File: src/rtl/hamming15_pkg.sv
// -----------------------------------------------------------------------------
// hamming15_pkg
//   Shared types and constants for the Hamming(15,11) error-injection scheduler.
//   - mode_e   : injection mode as programmed through cfg_mode
//   - state_e  : scheduler FSM states
//   - position constants (POS_NONE / POS_MAX, parity positions 1,2,4,8)
//   - parity coverage masks over the 15-bit codeword (bit i = position i+1)
//   - small helpers for flip-mask generation and 1..15 wrap-around
// -----------------------------------------------------------------------------
package hamming15_pkg;

    typedef enum logic [1:0] {
        MODE_OFF   = 2'b00,
        MODE_FIXED = 2'b01,
        MODE_SWEEP = 2'b10,
        MODE_RSVD  = 2'b11
    } mode_e;

    typedef enum logic [1:0] {
        ST_IDLE  = 2'd0,
        ST_RUN   = 2'd1,
        ST_DRAIN = 2'd2
    } state_e;

    localparam logic [3:0] POS_NONE = 4'd0;
    localparam logic [3:0] POS_MIN  = 4'd1;
    localparam logic [3:0] POS_MAX  = 4'd15;

    // Parity bits sit at the power-of-two positions.
    localparam logic [3:0] PAR_POS_1 = 4'd1;
    localparam logic [3:0] PAR_POS_2 = 4'd2;
    localparam logic [3:0] PAR_POS_4 = 4'd4;
    localparam logic [3:0] PAR_POS_8 = 4'd8;

    // Positions whose index has bit j set (bit i of a mask = position i+1).
    // Parity bits are zero when these masks are applied, so including their
    // own position in the mask is harmless.
    localparam logic [14:0] PAR_MASK_1 = 15'h5555;
    localparam logic [14:0] PAR_MASK_2 = 15'h6666;
    localparam logic [14:0] PAR_MASK_4 = 15'h7878;
    localparam logic [14:0] PAR_MASK_8 = 15'h7F80;

    // One-hot flip mask for a position 1..15; position 0 flips nothing.
    function automatic logic [14:0] pos_mask(input logic [3:0] p);
        logic [14:0] m;
        if (p == POS_NONE) begin
            m = '0;
        end else begin
            m = 15'd1 << (p - 4'd1);
        end
        return m;
    endfunction

    // Advance a position through 1..15 and wrap back to 1 (never 0).
    function automatic logic [3:0] wrap_inc(input logic [3:0] p);
        logic [3:0] n;
        if (p == POS_MAX) begin
            n = POS_MIN;
        end else begin
            n = p + 4'd1;
        end
        return n;
    endfunction

endpackage

File: src/rtl/hamming15_enc.sv
// -----------------------------------------------------------------------------
// hamming15_enc
//   Combinational Hamming(15,11) encoder with error injection.
//   Data bits 1..11 go to positions 3,5,6,7,9,10,11,12,13,14,15; even parity
//   at positions 1,2,4,8. The codeword bit at i_pos (1..15) is then inverted;
//   i_pos = 0 leaves the codeword clean.
//
//   Build option: HAMMING15_DOUBLE_ERR_EN
//     defined   -> for i_pos = p != 0, position (p mod 15)+1 is flipped as well
//     undefined -> single flip only
//
// Ports
//   i_data [10:0]  data word, bit k = data input k+1
//   i_pos  [3:0]   position to flip, 0 = none
//   o_code [14:0]  codeword, bit i = position i+1
// -----------------------------------------------------------------------------
module hamming15_enc
    import hamming15_pkg::*;
(
    input  logic [10:0] i_data,
    input  logic [3:0]  i_pos,
    output logic [14:0] o_code
);

    logic [14:0] w_data_pos;
    logic [14:0] w_clean;
    logic [14:0] w_flip;

    // Scatter data into the non-power-of-two positions, parity slots zero.
    assign w_data_pos = {i_data[10:4], 1'b0, i_data[3:1], 1'b0, i_data[0], 2'b00};

    always_comb begin
        w_clean                  = w_data_pos;
        w_clean[PAR_POS_1 - 4'd1] = ^(w_data_pos & PAR_MASK_1);
        w_clean[PAR_POS_2 - 4'd1] = ^(w_data_pos & PAR_MASK_2);
        w_clean[PAR_POS_4 - 4'd1] = ^(w_data_pos & PAR_MASK_4);
        w_clean[PAR_POS_8 - 4'd1] = ^(w_data_pos & PAR_MASK_8);
    end

`ifdef HAMMING15_DOUBLE_ERR_EN
    // Second flip sits one position above the first, wrapping 15 -> 1.
    always_comb begin
        w_flip = pos_mask(i_pos);
        if (i_pos != POS_NONE) begin
            w_flip = w_flip | pos_mask(wrap_inc(i_pos));
        end
    end
`else
    assign w_flip = pos_mask(i_pos);
`endif

    assign o_code = w_clean ^ w_flip;

endmodule

File: src/rtl/hamming15_inject_sched.sv
// -----------------------------------------------------------------------------
// hamming15_inject_sched
//   Scheduler around the Hamming(15,11) encoder for the ECC test harness.
//   Accepts 11-bit words over valid/ready, picks a flip position per word
//   (off / fixed / sweep 1..15), and presents the corrupted codeword through a
//   registered valid/ready output stage (1-cycle latency, full throughput).
//   Also keeps saturating counts of accepted words and injected words.
//
//   Build option: HAMMING15_DOUBLE_ERR_EN (double-bit injection, see
//   hamming15_enc); out_pos and err_cnt are unaffected by it.
//
// Parameters
//   CNT_W        width of word_cnt / err_cnt
// Ports
//   clock        clock, all state on posedge
//   reset        synchronous active-high reset
//   start        pulse: latch cfg_*, IDLE -> RUN
//   stop         pulse: RUN -> DRAIN
//   cfg_mode[1:0] 00 off, 01 fixed, 10 sweep, 11 reserved (= off)
//   cfg_pos[3:0] fixed flip position, 0 = none
//   in_valid / in_ready / in_data[10:0]    input word handshake
//   out_valid / out_ready / out_code[14:0] / out_pos[3:0]  codeword handshake
//   busy         state != IDLE
//   word_cnt     accepted words (saturating)
//   err_cnt      accepted words with a nonzero flip position (saturating)
// -----------------------------------------------------------------------------
module hamming15_inject_sched
    import hamming15_pkg::*;
#(
    parameter int CNT_W = 16
) (
    input  logic             clock,
    input  logic             reset,
    input  logic             start,
    input  logic             stop,
    input  logic [1:0]       cfg_mode,
    input  logic [3:0]       cfg_pos,
    input  logic             in_valid,
    output logic             in_ready,
    input  logic [10:0]      in_data,
    output logic             out_valid,
    input  logic             out_ready,
    output logic [14:0]      out_code,
    output logic [3:0]       out_pos,
    output logic             busy,
    output logic [CNT_W-1:0] word_cnt,
    output logic [CNT_W-1:0] err_cnt
);

    state_e             r_state;
    mode_e              r_mode_q;
    logic [3:0]         r_pos_q;
    logic [3:0]         r_sweep_pos;
    logic               r_out_valid;
    logic [14:0]        r_out_code;
    logic [3:0]         r_out_pos;
    logic [CNT_W-1:0]   r_word_cnt;
    logic [CNT_W-1:0]   r_err_cnt;

    logic               w_in_ready;
    logic               w_accept;
    logic               w_take;
    logic [3:0]         w_sel_pos;
    logic [14:0]        w_enc_code;

    // Counters stick at all-ones instead of wrapping.
    function automatic logic [CNT_W-1:0] sat_inc(input logic [CNT_W-1:0] v);
        logic [CNT_W-1:0] n;
        if (&v) begin
            n = v;
        end else begin
            n = v + CNT_W'(1);
        end
        return n;
    endfunction

    // The output slot can take a new word when empty or being emptied now.
    assign w_in_ready = (r_state == ST_RUN) && (!r_out_valid || out_ready);
    assign w_accept   = in_valid && w_in_ready;
    assign w_take     = r_out_valid && out_ready;

    always_comb begin
        case (r_mode_q)
            MODE_FIXED: w_sel_pos = r_pos_q;
            MODE_SWEEP: w_sel_pos = r_sweep_pos;
            default:    w_sel_pos = POS_NONE;
        endcase
    end

    hamming15_enc u_enc (
        .i_data (in_data),
        .i_pos  (w_sel_pos),
        .o_code (w_enc_code)
    );

    // FSM and configuration latch. Configuration is captured only on the
    // IDLE start, so cfg_* may change freely while a run is in progress.
    always_ff @(posedge clock) begin
        if (reset) begin
            r_state     <= ST_IDLE;
            r_mode_q    <= MODE_OFF;
            r_pos_q     <= POS_NONE;
            r_sweep_pos <= POS_MIN;
        end else begin
            case (r_state)
                ST_IDLE: begin
                    if (start) begin
                        r_state     <= ST_RUN;
                        r_mode_q    <= mode_e'(cfg_mode);
                        r_pos_q     <= cfg_pos;
                        r_sweep_pos <= POS_MIN;
                    end
                end
                ST_RUN: begin
                    if (stop) begin
                        r_state <= ST_DRAIN;
                    end
                end
                ST_DRAIN: begin
                    // Leave once the output slot is empty or emptied this cycle.
                    if (!r_out_valid || out_ready) begin
                        r_state <= ST_IDLE;
                    end
                end
                default: r_state <= ST_IDLE;
            endcase

            // Accepts only happen in RUN, so this never races the IDLE reload.
            if (w_accept && (r_mode_q == MODE_SWEEP)) begin
                r_sweep_pos <= wrap_inc(r_sweep_pos);
            end
        end
    end

    // Output register stage: load on accept, hold under backpressure.
    always_ff @(posedge clock) begin
        if (reset) begin
            r_out_valid <= 1'b0;
            r_out_code  <= '0;
            r_out_pos   <= POS_NONE;
        end else if (w_accept) begin
            r_out_valid <= 1'b1;
            r_out_code  <= w_enc_code;
            r_out_pos   <= w_sel_pos;
        end else if (w_take) begin
            r_out_valid <= 1'b0;
        end
    end

    // Statistics, counted at accept time.
    always_ff @(posedge clock) begin
        if (reset) begin
            r_word_cnt <= '0;
            r_err_cnt  <= '0;
        end else if (w_accept) begin
            r_word_cnt <= sat_inc(r_word_cnt);
            if (w_sel_pos != POS_NONE) begin
                r_err_cnt <= sat_inc(r_err_cnt);
            end
        end
    end

    assign in_ready  = w_in_ready;
    assign out_valid = r_out_valid;
    assign out_code  = r_out_code;
    assign out_pos   = r_out_pos;
    assign busy      = (r_state != ST_IDLE);
    assign word_cnt  = r_word_cnt;
    assign err_cnt   = r_err_cnt;

endmodule
File: config.mk
export PLATFORM = ihp-sg13g2
export DESIGN_NAME = hamming15_inject_sched
export DESIGN_NICKNAME = d
export VERILOG_FILES = /design/src/rtl/hamming15_pkg.sv /design/src/rtl/hamming15_enc.sv /design/src/rtl/hamming15_inject_sched.sv
export SDC_FILE = /design/constraint.sdc
export NUM_CORES = 1
export LEC_CHECK = 0
export BUFFER_PORTS_ARGS = -buffer_cell sg13g2_buf_4
export CAP_MARGIN = 10
export CORE_MARGIN = 25
export CORE_UTILIZATION = 55
export CTS_CLUSTER_DIAMETER = 80
export CTS_CLUSTER_SIZE = 6
export DETAILED_ROUTE_END_ITERATION = 10
export PLACE_DENSITY = 0.83
export SLEW_MARGIN = 20
export SYNTH_ARGS = -nofsm -noshare
export SYNTH_HDL_FRONTEND = slang
export SYNTH_SLANG_ARGS = --single-unit
File: constraint.sdc
create_clock -name clock -period 1.65 [get_ports clock]
set_clock_uncertainty 0.1 [all_clocks]
set_input_delay 0.33 -clock clock [delete_from_list [all_inputs] [get_ports clock]]
set_output_delay 0.33 -clock clock [all_outputs]
set_load 0.02 [all_outputs]
File: ihp-sg13g2_excerpts/config.mk
# Excerpt of ihp-sg13g2/config.mk
# A value set with ?= is a default, which the design's own settings replace.
export DONT_USE_CELLS += \
sg13g2_lgcp_1 \
sg13g2_sighold \
sg13g2_slgcp_1 \
sg13g2_dfrbp_2
export IO_PLACER_V ?= Metal2
export IO_PLACER_H ?= Metal3
export CORE_MARGIN ?= 17.5
export PLACE_DENSITY ?= 0.65
export MIN_ROUTING_LAYER    ?= Metal2
export MAX_ROUTING_LAYER    ?= Metal5
File: ihp-sg13g2_excerpts/tech.lef
# Excerpt of ihp-sg13g2/lef/sg13g2_tech.lef
LAYER Metal1
  TYPE ROUTING ;
  DIRECTION HORIZONTAL ;
  PITCH 0.42 ;
  WIDTH 0.16 ;
END Metal1
LAYER Metal2
  TYPE ROUTING ;
  DIRECTION VERTICAL ;
  PITCH 0.48 ;
  WIDTH 0.20 ;
END Metal2
LAYER Metal3
  TYPE ROUTING ;
  DIRECTION HORIZONTAL ;
  PITCH 0.42 ;
  WIDTH 0.20 ;
END Metal3
LAYER Metal4
  TYPE ROUTING ;
  DIRECTION VERTICAL ;
  PITCH 0.48 ;
  WIDTH 0.20 ;
END Metal4
LAYER Metal5
  TYPE ROUTING ;
  DIRECTION HORIZONTAL ;
  PITCH 0.42 ;
  WIDTH 0.20 ;
END Metal5
# Excerpt of ihp-sg13g2/lef/sg13g2_stdcell.lef
SITE CoreSite
  CLASS CORE ;
  SIZE 0.48 BY 3.78 ;
END CoreSite
File: ihp-sg13g2_excerpts/setRC.tcl
# Excerpt of ihp-sg13g2/setRC.tcl
# Resistance in kohm and capacitance in pF, per um of wire. Final timing uses extracted values instead.
set_layer_rc -layer Metal2 -resistance 2.53519E-03 -capacitance 1.69121E-04
set_layer_rc -layer Metal3 -resistance 1.54329E-03 -capacitance 1.82832E-04
set_layer_rc -layer Metal4 -resistance 6.31424E-04 -capacitance 1.66454E-04
set_layer_rc -layer Metal5 -resistance 6.84051E-04 -capacitance 8.57431E-05
set_wire_rc -signal -resistance 2.07259E-03 -capacitance 1.73072E-04
set_wire_rc -clock -resistance 2.48603E-03 -capacitance 1.44812E-04
File: ihp-sg13g2_excerpts/cells.lib
/* An excerpt, not the whole library; the values are those that the flow read. It holds, for a
   selection of cell families, the type with the most total area after synthesis of the first run.
   It also covers part of the worst setup path after synthesis of the first run. Some of that path's
   arcs have their delay table, with only the index points near the path's slews and loads. Of an
   arc's conditions, only those that set its delay on the path are kept. Further tables are
   examples, with their first few index points only. Everything else is left out. */
/* ihp-sg13g2/lib/sg13g2_stdcell_typ_1p20V_25C.lib */
library (sg13g2_stdcell_typ_1p20V_25C) {
  delay_model : table_lookup;
  capacitive_load_unit (1,pf);
  leakage_power_unit : "1pW";
  time_unit : "1ns";
  voltage_unit : "1V";
  nom_temperature : 25;
  nom_voltage : 1.2;
  operating_conditions (sg13g2_stdcell_typ_1p20V_25C) {
    process : 1;
    temperature : 25;
    voltage : 1.2;
  }
  lu_table_template (TIMING_DELAY_7x7ds1) {
    variable_1 : input_net_transition;
    variable_2 : total_output_net_capacitance;
  }
  power_lut_template (passive_POWER_7x1ds1) {
    variable_1 : input_transition_time;
  }
  cell (sg13g2_a21o_1) {
    area : 12.7008;
    pin (X) {
      direction : "output";
      function : "((A1*A2)+B1)";
      timing () {
        related_pin : "B1";
        timing_sense : positive_unate;
        timing_type : combinational;
        when : "(A1 * !A2)";
        cell_fall (TIMING_DELAY_7x7ds1) {
          index_1 ("0.0186, 0.0966");
          index_2 ("0.001, 0.0234");
          values ( \
            "0.0901402, 0.154753", \
            "0.12255, 0.187535" \
          );
        }
      }
    }
    pin (A1) {
      direction : "input";
      capacitance : 0.00271758;
    }
    pin (A2) {
      direction : "input";
      capacitance : 0.00280734;
    }
    pin (B1) {
      direction : "input";
      capacitance : 0.00263163;
    }
  }
  cell (sg13g2_a21oi_1) {
    area : 9.072;
    cell_leakage_power : 114.477;
    pin (Y) {
      direction : "output";
      function : "!((A1*A2)+B1)";
    }
    pin (A1) {
      direction : "input";
      capacitance : 0.00301392;
    }
    pin (A2) {
      direction : "input";
      capacitance : 0.00304949;
    }
    pin (B1) {
      direction : "input";
      capacitance : 0.00287829;
    }
  }
  cell (sg13g2_buf_2) {
    area : 9.072;
    pin (X) {
      direction : "output";
      function : "A";
      timing () {
        related_pin : "A";
        timing_sense : positive_unate;
        timing_type : combinational;
        cell_rise (TIMING_DELAY_7x7ds1) {
          index_1 ("0.0186, 0.0966");
          index_2 ("0.001, 0.0468, 0.078");
          values ( \
            "0.0560683, 0.126202, 0.169967", \
            "0.0935084, 0.164723, 0.20844" \
          );
        }
        cell_fall (TIMING_DELAY_7x7ds1) {
          index_1 ("0.0186, 0.0966");
          index_2 ("0.001, 0.0468");
          values ( \
            "0.0610477, 0.122568", \
            "0.0973287, 0.160149" \
          );
        }
      }
    }
    pin (A) {
      direction : "input";
      capacitance : 0.00261926;
    }
  }
  cell (sg13g2_dfrbpq_1) {
    area : 48.9888;
    cell_leakage_power : 510.516;
    pin (Q) {
      direction : "output";
      function : "IQ";
    }
    pin (CLK) {
      direction : "input";
      capacitance : 0.00276968;
      internal_power () {
        rise_power (passive_POWER_7x1ds1) {
          index_1 ("0.0186, 0.0966");
          values ( \
            "0.0110468, 0.0106605" \
          );
        }
      }
    }
    pin (D) {
      direction : "input";
      capacitance : 0.00141962;
    }
    pin (RESET_B) {
      direction : "input";
      capacitance : 0.00508666;
    }
    ff (IQ,IQN) {
      clear : "RESET_B'";
      clocked_on : "CLK";
      next_state : "D";
    }
  }
  cell (sg13g2_mux2_1) {
    area : 18.144;
    pin (X) {
      direction : "output";
      function : "(!S*A0)+(S*A1)";
      timing () {
        related_pin : "S";
        timing_sense : negative_unate;
        timing_type : combinational;
        when : "(A0 * !A1)";
        cell_fall (TIMING_DELAY_7x7ds1) {
          index_1 ("0.0966, 0.174");
          index_2 ("0.001, 0.0234, 0.039");
          values ( \
            "0.171992, 0.237997, 0.274246", \
            "0.193266, 0.259153, 0.295551" \
          );
        }
      }
    }
    pin (A0) {
      direction : "input";
      capacitance : 0.00278055;
    }
    pin (A1) {
      direction : "input";
      capacitance : 0.00288461;
    }
    pin (S) {
      direction : "input";
      capacitance : 0.00505031;
    }
  }
  cell (sg13g2_nand2b_1) {
    area : 9.072;
    pin (Y) {
      direction : "output";
      function : "!(!A_N*B)";
      timing () {
        related_pin : "A_N";
        timing_sense : positive_unate;
        timing_type : combinational;
        cell_rise (TIMING_DELAY_7x7ds1) {
          index_1 ("0.0186, 0.0966");
          index_2 ("0.001, 0.0234");
          values ( \
            "0.0520899, 0.117563", \
            "0.0854411, 0.151485" \
          );
        }
      }
    }
    pin (A_N) {
      direction : "input";
      capacitance : 0.00224218;
    }
    pin (B) {
      direction : "input";
      capacitance : 0.00302537;
    }
  }
  cell (sg13g2_nor2_1) {
    area : 7.2576;
    cell_leakage_power : 82.9235;
    pin (Y) {
      direction : "output";
      function : "!(A+B)";
    }
    pin (A) {
      direction : "input";
      capacitance : 0.00304068;
    }
    pin (B) {
      direction : "input";
      capacitance : 0.00291906;
    }
  }
  cell (sg13g2_nor3_1) {
    area : 9.072;
    pin (Y) {
      direction : "output";
      function : "!(A+B+C)";
      timing () {
        related_pin : "B";
        timing_sense : negative_unate;
        timing_type : combinational;
        cell_rise (TIMING_DELAY_7x7ds1) {
          index_1 ("0.0186, 0.0966");
          index_2 ("0.001, 0.0234");
          values ( \
            "0.0713288, 0.270165", \
            "0.0964829, 0.298894" \
          );
        }
      }
    }
    pin (A) {
      direction : "input";
      capacitance : 0.00301098;
    }
    pin (B) {
      direction : "input";
      capacitance : 0.00302226;
    }
    pin (C) {
      direction : "input";
      capacitance : 0.00289876;
    }
  }
  cell (sg13g2_o21ai_1) {
    area : 9.072;
    cell_leakage_power : 126.64;
    pin (Y) {
      direction : "output";
      function : "!((A1+A2)*B1)";
    }
    pin (A1) {
      direction : "input";
      capacitance : 0.00337155;
    }
    pin (A2) {
      direction : "input";
      capacitance : 0.0033406;
    }
    pin (B1) {
      direction : "input";
      capacitance : 0.00320963;
    }
  }
  cell (sg13g2_xnor2_1) {
    area : 14.5152;
    cell_leakage_power : 194.767;
    pin (Y) {
      direction : "output";
      function : "!(A^B)";
    }
    pin (A) {
      direction : "input";
      capacitance : 0.00562179;
    }
    pin (B) {
      direction : "input";
      capacitance : 0.00508831;
    }
  }
}
**Word level (Yosys, flattened, before mapping)**

Index checks and enable logic that the tools add are counted.

- $add $sub $neg: 4
- Eq/ne operators: 8
- Shifts and indexed selects: 1
- Multiplexer cells: 12
- Bitwise logic cells: 3
- Reduce and logical (&&, ||, !) cells: 24

Operators by type and width:

| kind | number |
|---|---|
| $reduce_xor 15->1 | 4 |
| $add 16x1->16 const B | 2 |
| $reduce_and 16->1 | 2 |
| $mux 4 | 4 |
| $mux 15 | 1 |
| $shl 1x4->15 const A | 1 |
| $xor 15x15->15 | 1 |
| $pmux 4 s2 | 1 |
| $reduce_bool 2->1 | 4 |
| $mux 2 | 3 |
| $ne 2x2->1 const B | 3 |
| $pmux 2 s3 | 1 |
| $reduce_and 2->1 | 3 |
| $reduce_and 3->1 | 2 |
| $add 4x1->4 const B | 1 |
| $eq 2x1->1 const B | 2 |
| $eq 2x2->1 const B | 2 |
| $eq 4x4->1 const B | 1 |
| $logic_and 1x1->1 | 4 |
| $logic_not 4->1 | 1 |
| $reduce_bool 4->1 | 1 |
| $sub 4x1->4 const B | 1 |
| $logic_not 2->1 | 1 |
| $mux 1 | 2 |
| other kinds (3) | 4 |

- Flip-flop bits (word level): 64
- Output and inout port bits: 54
- Logic and storage cells: 61

**Logic depth before layout (Yosys ltp)**

Gate-level depths: netlist of the first run.

- Depth in word-level cells: 7
- Mapped depth: 8

**Cells and area by module**

Synthesis of the first run repeated with hierarchy kept, for this count alone.

- Cell total of the unflattened synthesis: 414
- Area, all modules: 6524.4 µm²

By module, submodules not included:

| module | times used | cells each | area each (µm²) |
|---|---|---|---|
| hamming15_inject_sched | 1 | 360 | 5871.2 |
| hamming15_enc | 1 | 54 | 653.2 |

**Worst setup path after synthesis of the first run**

No wires, ideal clock.

- Path kind: input-to-reg
- Start point: in out_ready
- End point: reg r_err_cnt[10], in the netlist err_cnt[10]
- Setup time: 0.122 ns
- Data arrival time: 1.155 ns
- Path slack: 0.273 ns
- Stages: 8
- Cell sequence: nand2b_1 -> buf_2 -> nand3_1 -> buf_2 -> a21o_1 -> buf_1 -> nor3_1 -> mux2_1

- Cells in the longest elaborated chain, start to end: 4

Ends and longest elaborated chain:

| what | line | RTL |
|---|---|---|
| start: declaration | hamming15_inject_sched.sv:42 | `input logic out_ready,` |
| $logic_or 1x1->1 | hamming15_inject_sched.sv:78 | `assign w_in_ready = (r_state == ST_RUN) && (!r_out_valid \|\| out_ready);` |
| $logic_and 1x1->1 | hamming15_inject_sched.sv:78 |  |
| $logic_and 1x1->1 | hamming15_inject_sched.sv:79 | `assign w_accept = in_valid && w_in_ready;` |
| $reduce_and 3->1 (no source line) | n/a |  |
| end signal: assignment | hamming15_inject_sched.sv:158 | `r_err_cnt <= sat_inc(r_err_cnt);` |
| end: declaration | hamming15_inject_sched.sv:58 | `logic [CNT_W-1:0] r_err_cnt;` |

No other way between the ends.
A chain may end at the register's enable or synchronous reset.

**Final worst setup path of the first run**

- Start point: reg r_mode_q[0]
- End point: reg r_err_cnt[8], in the netlist err_cnt[8]

- Cells in the longest elaborated chain, start to end: 4

Ends and longest elaborated chain:

| what | line | RTL |
|---|---|---|
| start: declaration | hamming15_inject_sched.sv:51 | `mode_e r_mode_q;` |
| start signal: assignment | hamming15_inject_sched.sv:109 | `r_mode_q <= mode_e'(cfg_mode);` |
| $eq 2x2->1 / $eq 2x1->1 (equally long branches) | hamming15_inject_sched.sv:83 | `case (r_mode_q)` |
| $pmux 4 s2 * | hamming15_inject_sched.sv:83 |  |
| $reduce_bool 4->1 * | hamming15_inject_sched.sv:157 | `if (w_sel_pos != POS_NONE) begin` |
| $reduce_and 3->1 (no source line) * | n/a |  |

Mark *: on every way between the ends. The rest lies on a longest branch, timed or not.

**The excerpt's cells in the synthesized netlist of the first run**

Cells by type:

| cell | number | total area (µm²) |
|---|---|---|
| dfrbpq_1 | 64 | 3135.3 |
| xnor2_1 | 36 | 522.5 |
| a21oi_1 | 40 | 362.9 |
| nor2_1 | 36 | 261.3 |
| o21ai_1 | 27 | 244.9 |
| mux2_1 | 10 | 181.4 |
| nor3_1 | 15 | 136.1 |
| buf_2 | 13 | 117.9 |
| nand2b_1 | 5 | 45.4 |
| a21o_1 | 1 | 12.7 |
| other types (22) | 183 | 1817.8 |
| all cells | 430 | 6838.2 |

**Cell delays on the worst setup path before layout of the first run**

No wires, ideal clock.

- Path kind: input-to-reg
- Arrival at the input port: 0.3300 ns

Arc by arc:

| cell | arc | transitions | input transition (ns) | fanout | load (pF) | cell delay (ns) |
|---|---|---|---|---|---|---|
| nand2b_1 | A_N to Y | rise to rise | 0.0000 | 1 | 0.0027 | 0.0490 |
| buf_2 | A to X | rise to rise | 0.0375 | 8 | 0.0240 | 0.1005 |
| nand3_1 | B to Y | rise to fall | 0.0602 | 1 | 0.0026 | 0.0770 |
| buf_2 | A to X | fall to fall | 0.0525 | 6 | 0.0223 | 0.1057 |
| a21o_1 | B1 to X | fall to fall | 0.0473 | 1 | 0.0022 | 0.1056 |
| buf_1 | A to X | fall to fall | 0.0257 | 5 | 0.0150 | 0.0902 |
| nor3_1 | B to Y | fall to rise | 0.0553 | 1 | 0.0051 | 0.1198 |
| mux2_1 | S to X | rise to fall | 0.1123 | 1 | 0.0014 | 0.1776 |

- Data arrival time: 1.1554 ns
- Required time: 1.4282 ns
- Path slack: 0.2728 ns

==> flow_summary.json, run 1 <==
{
  "status": "finished with violations",
  "violations": "fanout limit",
  "avgRoutedWirePerCell_um": 24.6,
  "worst-path-buf-inv": 1,
  "critPathArrivalTime_ns": 1.65,
  "drtAntennaViolNets": 0,
  "fin_util": 0.720,
  "hold_end": "r_pos_q[2]",
  "yosys.area.top_type_share": 0.458,
  "grt_pass1_vias": 3382,
  "worst_pin_slew_ns": 0.313,
  "grt_pass1_wl_um": 22600,
  "grt_max_degree": 17,
  "ys_seq_area_frac": 0.458,
  "slew_headroom": 0.875,
  "finalPower_mw": 3.66,
  "worstHoldPathCells": 3,
  "syn_inst": 430,
  "die_w_um": 162,
  "core.rowCount": 29,
  "start_util": 0.563,
  "finalWorstSetupSlack_ns": 0.109,
  "grt_overflow": 0,
  "r2r.worst_path.cells": 6,
  "antenna_found_initial": 0,
  "cts_sinks": 64,
  "viasPerCell": 5.90,
  "drt_iter0_drc": 199,
  "slew_violations": 0,
  "gp_congestion": 0.521,
  "port_buffers": 76,
  "cts-hold-fix-buffers": 0,
  "nets": 608,
  "route.vias.total": 3442,
  "io_pins": 77,
  "maxCapViolCount": 0,
  "num-fill-cells": 552,
  "yosysUniqueCellTypes": 32,
  "dieArea_sq_um": 26100,
  "ff_latch_area_sq_um": 3140,
  "yosysWarnings": 1,
  "crit_path_max_fanout": 7,
  "crit_path_end_kind": "flip-flop",
  "fin_area_sq_um": 8750,
  "ff2ff_setup_slack_ns": 0.11,
  "fin_crit_sh": 0.934,
  "worst_r2r_endpoint": "err_cnt[8]",
  "synth.cell_area_sq_um": 6840,
  "crit_chain": "nor2b_2 > a22oi_1 > buf_1 > a21oi_2 > nand4_1 > mux2_1",
  "multi_input_area_sq_um": 3350,
  "drv_fanout": 1,
  "crit_required_ns": 1.76,
  "critPathLaunchType": "flip-flop",
  "critical-path-max-stage-delay_ns": 0.25,
  "post_dp_cell_area_sq_um": 8340,
  "hold_viol_final": 0,
  "max_freq_mhz": 649,
  "diodes": 0,
  "numCtsBuffers": 17,
  "cts_resized": 0,
  "setup_viol": 0,
  "tapCellCount": 0,
  "r2r_start": "r_mode_q[0]",
  "synth_flop_cell": "dfrbpq_1",
  "wl_metal2_um": 7940,
  "cts_max_path_buffers": 2,
  "path_class": "flip-flop to flip-flop",
  "synthToLayoutAreaGrowth_pct": 28.0,
  "ir_drop_uv": 7480,
  "die_h_um": 162,
  "place.detailed.hpwl_um": 11400,
  "drc": 0,
  "drt_wl_total_um": 14300,
  "worstHoldPathType": "primary input to flip-flop",
  "cp_slowest_cell": "dfrbpq_1",
  "wl_metal4_um": 643,
  "hp-start": "cfg_pos[2]",
  "path_clk_slew_ns": 0.03,
  "cts_tree": "done",
  "place_inst": 564,
  "grt_usage": 0.0760,
  "avgSynthCellArea_sq_um": 15.9,
  "ys_seq_elements": 64,
  "root_buffer": "buf_4",
  "dpl_worst_slack_ns": 0.124,
  "coreArea_sq_um": 12200,
  "metal3_length_um": 5730,
  "drive_gt1_frac": 0.178,
  "clock_latency_ns": 0.33,
  "layout.cells.non_filler": 583,
  "power_density_nw_per_um2": 419,
  "drt-pass1-iter-count": 4,
  "ys_top_cells_by_area": "dfrbpq_1 (46%), xnor2_1 (7.6%), a21oi_1 (5.3%), nor2_1 (3.8%), o21ai_1 (3.6%)",
  "p_leak_nw": 270,
  "htree_levels": 4,
  "yosysTopAreaCell": "dfrbpq_1",
  "fin_crit_ns": 1.54,
  "path_delay_family": "simple AND/OR/NAND/NOR gates"
}
==> how the worst max path moves through the flow <==
stage,startpoint,endpoint,slack (ns),cells after the start
after floorplan,out_ready,err_cnt[10],0.27,8
after detailed placement,r_mode_q[0],err_cnt[3],0.12,5
final,r_mode_q[0],err_cnt[8],0.11,6
after global routing,r_mode_q[0],err_cnt[6],-0.03,7
after global placement,out_ready,r_sweep_pos[1],0.16,7
after CTS,r_mode_q[0],err_cnt[3],0.10,5
==> cell usage after synthesis, types with 12 or more instances <==
cell	count
nor2_1	36
buf_1	20
a21oi_1	40
and3_1	14
nand4_1	14
inv_1	12
xnor2_1	36
nor3_1	15
dfrbpq_1	64
buf_2	13
and2_1	12
nor2b_1	15
o21ai_1	27
nand2_1	29
==> layout make-up <==
class / count / area share
inverter: 12 / 0.00746
clock buffer: 17 / 0.0448
tie: 64 / 0.0531
sequential: 64 / 0.358
timing repair buffer: 107 / 0.153
multi-input combinational: 319 / 0.383
==> worst min-delay path, stage by stage <==
cell and delay, ns:
buf_4 0.06, nand2_1 0.03, a21oi_1 0.05
==> timing repair <==
| item | CTS | global route |
|---|---|---|
| hold endpoints to repair | 0 | 0 |
| setup endpoints to repair | 0 | 1 |
| setup buffers | 0 | 2 |
==> power by group <==
| group | switching [mW] | internal (mW) |
|---|---|---|
| clock | 0.424 | 0.728 |
| sequential | 0.0256 | 2.15 |
| combinational | 0.181 | 0.150 |
| total | 0.631 | 3.03 |
==> sequential cells by signal (all words and copies together), names as in the netlist <==
name / count
err_cnt: 16
out_code: 15
out_pos: 4
out_valid: 1
r_mode_q: 2
r_pos_q: 4
r_state: 2
r_sweep_pos: 4
word_cnt: 16
==> routing by layer <==
metal   vias up  part of all wire  track usage
Metal1     1773                 -            -
Metal2     1539              0.55        0.209
Metal3      130              0.40        0.107
Metal5        -                 0            0
Metal4        0             0.045            0
==> placed cells by master (no fill, tap or decap), drive strengths merged <==
cell type	n
a21o	1
a21oi	41
a221oi	3
a22oi	7
and2	12
and3	14
and4	6
buf	124
dfrbpq	64
inv	12
mux2	10
nand2	29
nand2b	5
nand3	9
nand3b	9
nand4	14
nor2	36
nor2b	18
nor3	16
nor4	10
o21ai	27
or2	6
or3	1
tiehi	64
xnor2	36
xor2	9
==> cells by family (layout without fill, tap and decap cells) <==
| group | after synthesis | in the layout | share of synthesized area |
|---|---|---|---|
| muxes | 10 | 10 | 0.0265 |
| AOI/OAI and AO/OA | 79 | 79 | 0.110 |
| buffers and inverters | 46 | 136 | 0.0501 |
| xor gates and xnor gates | 45 | 45 | 0.0955 |
| DFF | 64 | 64 | 0.458 |
| other | 1 | 64 | 0.00106 |
| and+or+nand+nor | 185 | 185 | 0.258 |
==> stage by stage <==
step / hold WS, ns / setup TNS (ns)
floorplan: 0.175 / 0
global placement: 0.194 / 0
detailed placement: 0.202 / 0
CTS: 0.0615 / 0
global route: 0.0566 / -0.0291
finish: 0.0734 / 0
Note: power is estimated with default switching activity, not from simulation.
==> run 2: changes to the inputs <==
--- a/config.mk
+++ b/config.mk
@@ -12,7 +12,7 @@
 export CTS_CLUSTER_DIAMETER = 80
 export CTS_CLUSTER_SIZE = 6
 export DETAILED_ROUTE_END_ITERATION = 10
-export PLACE_DENSITY = 0.83
+export PLACE_DENSITY_LB_ADDON = 0.05
 export SLEW_MARGIN = 20
 export SYNTH_ARGS = -nofsm -noshare
 export SYNTH_HDL_FRONTEND = slang
==> flow_summary.json, run 2 (synthesized netlist as in run 1, its figures left out) <==
{
  "finalPower_mw": 3.66,
  "cts_sinks": 64,
  "critical-path-max-stage-delay_ns": 0.22,
  "start_util": 0.563,
  "path_clk_slew_ns": 0.03,
  "max_freq_mhz": 673,
  "worst-path-buf-inv": 1,
  "setup-tns-final_ns": 0,
  "drt_wl_total_um": 13800,
  "p_leak_nw": 261,
  "r2r.worst_path.cells": 6,
  "hp-start": "cfg_pos[0]",
  "ff2ff_setup_slack_ns": 0.16,
  "dpl_worst_slack_ns": 0.111,
  "tapCellCount": 0,
  "cts_tree": "done",
  "pwr-share-seq": 0.595,
  "rsz0062_at_grt": "no",
  "io_pins": 77,
  "crit_required_ns": 1.76,
  "fin_crit_ns": 1.49,
  "ir_drop_uv": 7840,
  "crit_path_end_kind": "flip-flop",
  "power.share.combinational": 0.090,
  "grt_pass1_vias": 3442,
  "dieArea_sq_um": 26100,
  "root_buffer": "buf_4",
  "route.vias.total": 3303,
  "setup_viol": 0,
  "path_class": "flip-flop to flip-flop",
  "hold_end": "r_pos_q[0]",
  "drc": 0,
  "diodes": 0,
  "clkPwrFrac": 0.315,
  "die_h_um": 162,
  "post-cts-setup-buffer-count": 0,
  "cts-hold-fix-buffers": 0,
  "avgRoutedWirePerCell_um": 23.6,
  "critPathLaunchType": "flip-flop",
  "fin_util": 0.721,
  "cts_max_path_buffers": 2,
  "drt_iter0_drc": 212,
  "grt_pass1_wl_um": 22200,
  "drive_gt1_frac": 0.176,
  "cts_resized": 0,
  "intPower_mw": 3.03,
  "final_cell_mix": "buf_4 (78), dfrbpq_1 (64), tiehi (64)",
  "maxCapViolCount": 0,
  "finalWorstSetupSlack_ns": 0.163,
  "place_inst": 568,
  "violations": "fanout limit",
  "final_common_cell": "buf_4",
  "hold_viol_final": 0,
  "crit_chain": "nor2b_2 > a22oi_1 > a221oi_1 > buf_1 > nand4_1 > mux2_1",
  "htree_levels": 4,
  "cp_slowest_cell": "dfrbpq_1",
  "power_density_nw_per_um2": 418,
  "worstHoldPathCells": 3,
  "clock_latency_ns": 0.33,
  "r2r_start": "r_mode_q[0]",
  "antenna_found_initial": 0,
  "slew_violations": 0,
  "fin_crit_sh": 0.901,
  "numCtsBuffers": 17,
  "nets": 610,
  "crit_path_max_fanout": 6,
  "die_w_um": 162,
  "grt_max_degree": 17,
  "layout.cells.non_filler": 585,
  "grt_usage": 0.0747,
  "drv_fanout": 1,
  "viasPerCell": 5.65,
  "worstHoldPathType": "primary input to flip-flop",
  "power.switching_mw": 0.625,
  "critPathArrivalTime_ns": 1.60,
  "slew_headroom": 0.878,
  "worst_r2r_endpoint": "err_cnt[3]",
  "worst_pin_slew_ns": 0.306,
  "place.detailed.hpwl_um": 11200,
  "synthToLayoutAreaGrowth_pct": 28.2,
  "core.rowCount": 29,
  "path_delay_family": "compound AO/OA/AOI/OAI gates",
  "drtAntennaViolNets": 0,
  "port_buffers": 76,
  "grt_overflow": 0,
  "p_sw_frac": 0.171,
  "drt-pass1-iter-count": 5,
  "gp_congestion": 0.534,
  "coreArea_sq_um": 12200,
  "status": "finished with violations"
}
## run 2: area by class of cell
class                      count  area [sq um]
clock buffer                  17           392
fill                         589          3390
inverter                      12          65.3
multi-input combinational    319          3350
sequential                    64          3140
tie                           64           464
timing repair buffer         109          1350
## run 2: how the worst max path moves through the flow
| stage | startpoint | endpoint | slack, ns | cells past startpoint |
|---|---|---|---|---|
| final | r_mode_q[0] | err_cnt[3] | 0.16 | 6 |
| after global routing | r_mode_q[0] | err_cnt[9] | 0.05 | 6 |
| after CTS | r_mode_q[1] | err_cnt[3] | 0.16 | 6 |
| after detailed placement | out_ready | word_cnt[12] | 0.11 | 8 |
| after global placement | out_ready | word_cnt[12] | 0.17 | 8 |
| after floorplan | out_ready | err_cnt[10] | 0.27 | 8 |
## run 2: stage by stage
| stage | hold WS (ns) | cell area, sq um |
|---|---|---|
| global placement | 0.203 | 8370 |
| finish | 0.0692 | 8760 |
| floorplan | 0.175 | 7300 |
| global route | 0.0494 | 8760 |
| CTS | 0.0615 | 8760 |
| detailed placement | 0.215 | 8370 |
## run 2: power by group through the flow
stage               logic (mW)  clock network, mW  registers [mW]
global route             0.362               1.25            2.18
global placement         0.322                  0            2.20
detailed placement       0.328                  0            2.20
CTS                      0.330               1.17            2.18
floorplan                0.184                  0            2.21
finish                   0.330               1.15            2.18
## run 2: tightest hold or removal path, cell delays in order
cell     delay (ns)
buf_4          0.06
nand2_1        0.03
a21oi_1        0.05
## run 2: metal layers
layer   wire (um)  vias up  track usage
Metal5          0        -            0
Metal1          -     1783            -
Metal2       7750     1451        0.200
Metal3       5640       69        0.107
Metal4        410        0      0.00243
==> run 3: changes to the inputs <==
--- a/config.mk
+++ b/config.mk
@@ -12,6 +12,7 @@
 export CTS_CLUSTER_DIAMETER = 80
 export CTS_CLUSTER_SIZE = 6
 export DETAILED_ROUTE_END_ITERATION = 10
+export MAX_ROUTING_LAYER = Metal4
 export PLACE_DENSITY_LB_ADDON = 0.05
 export SLEW_MARGIN = 20
 export SYNTH_ARGS = -nofsm -noshare
==> constraint.sdc (replaced) <==
create_clock -name clock -period 1.65 [get_ports clock]
set_clock_uncertainty 0.1 [all_clocks]
set_input_delay 0.495 -clock clock [delete_from_list [all_inputs] [get_ports clock]]
set_output_delay 0.495 -clock clock [all_outputs]
set_load 0.02 [all_outputs]
==> flow_summary.json, run 3 (synthesized netlist as in run 1, its figures left out) <==
{
  "avgRoutedWirePerCell_um": 23.5,
  "ir_drop_uv": 6010,
  "drt_iter0_drc": 226,
  "drt-pass1-iter-count": 4,
  "final_cell_mix": "buf_4 (78), dfrbpq_1 (64), tiehi (64)",
  "metal3_usage": 0.107,
  "port_buffers": 76,
  "p_leak_nw": 261,
  "hp-start": "r_state[1]",
  "drv_fanout": 1,
  "slew_violations": 0,
  "grt_pass1_vias": 3439,
  "place.detailed.hpwl_um": 11100,
  "crit_path_end_kind": "output pin",
  "violations": "fanout limit",
  "critPathArrivalTime_ns": 0.95,
  "multi_input_area_sq_um": 3350,
  "tapCellCount": 0,
  "htree_levels": 4,
  "root_buffer": "buf_4",
  "final_common_cell": "buf_4",
  "die_h_um": 162,
  "coreArea_sq_um": 12200,
  "fin_crit_ns": 1.54,
  "grt_usage": 0.103,
  "drtAntennaViolNets": 0,
  "path_class": "primary input to output pin",
  "power_density_nw_per_um2": 417,
  "cts_max_path_buffers": 2,
  "status": "finished with violations",
  "grt_pass1_wl_um": 22100,
  "rsz0062_at_grt": "no",
  "critPathLaunchType": "primary input",
  "drive_gt1_frac": 0.185,
  "grt_most_used_layer": "Metal2",
  "worst_pin_slew_ns": 0.323,
  "r2r_start": "r_mode_q[0]",
  "slew_headroom": 0.871,
  "wl_metal2_um": 7590,
  "synthToLayoutAreaGrowth_pct": 28.4,
  "cts_tree": "done",
  "drc": 0,
  "setup-tns-final_ns": 0,
  "dieArea_sq_um": 26100,
  "cts_resized": 0,
  "hold_viol_final": 0,
  "metal3_length_um": 5660,
  "clock_latency_ns": 0.32,
  "grt_util_metal2": 0.199,
  "route.vias.total": 3372,
  "num-fill-cells": 592,
  "gp_congestion": 0.656,
  "numCtsBuffers": 17,
  "cts-hold-fix-buffers": 0,
  "maxCapViolCount": 0,
  "start_util": 0.563,
  "max_freq_mhz": 647,
  "grt_overflow": 0,
  "post-cts-setup-buffer-count": 0,
  "path_clk_slew_ns": 0.03,
  "viasPerCell": 5.77,
  "worstHoldPathType": "flip-flop to flip-flop",
  "core.rowCount": 29,
  "wl_metal4_um": 475,
  "setup_viol": 0,
  "io_pins": 77,
  "crit_required_ns": 1.05,
  "crit_path_max_fanout": 7,
  "ff_latch_area_sq_um": 3140,
  "crit_start": "out_ready",
  "fin_crit_sh": 0.936,
  "drt_wl_total_um": 13700,
  "antenna_found_initial": 0,
  "finalPower_mw": 3.66,
  "diodes": 0,
  "die_w_um": 162,
  "cts_sinks": 64,
  "grt_max_degree": 17,
  "grt_use_metal4": 0.000694,
  "nets": 609
}
==> run 3: cell count changes in the layout (fill, tap and decap cells not counted) <==
| cell | previous run | this run |
|---|---|---|
| buf_1 | 30 | 24 |
| buf_8 | 16 | 17 |
| buf_2 | 2 | 6 |
==> run 3: area by class of cell <==
class / count / share of cell area
flip-flops and latches: 64 / 0.357
tie cells: 64 / 0.0529
multi-input cells: 319 / 0.382
repair buffers: 108 / 0.156
inverters: 12 / 0.00744
clock buffers: 17 / 0.0446
==> run 3: path summary, 6_finish.rpt <==
path,to,slack [ns],cells after the start
min reg2reg,r_state[0],0.20,1
max reg2reg,err_cnt[3],0.12,6
max,in_ready,0.11,5
min,r_state[0],0.20,1
==> run 3: where the power goes <==
part | switching (mW) | internal, mW
logic | 0.177 | 0.154
registers | 0.0230 | 2.15
clock network | 0.421 | 0.728
total | 0.621 | 3.04
==> run 3: through the flow <==
step,util,std cells,cell area (sq um),worst slack (ns),hold slack [ns]
floorplan,-,493,7300,0.108,0.175
global placement,0.690,567,8390,0.0285,0.195
detailed placement,0.690,567,8390,0.00722,0.201
CTS,0.722,584,8780,0.0507,0.210
global route,0.722,584,8780,0.0380,0.218
finish,0.722,584,8780,0.105,0.203
==> run 3: critical path: stages <==
cell and delay (ns):
buf_4 0.06, nand2b_1 0.07, buf_2 0.11, and2_1 0.10
buf_4 0.10
==> run 3: metal layers <==
metal,up-vias,share of wire
Metal2,1518,0.55
Metal5,-,0
Metal3,75,0.41
Metal4,0,0.035
Metal1,1779,-
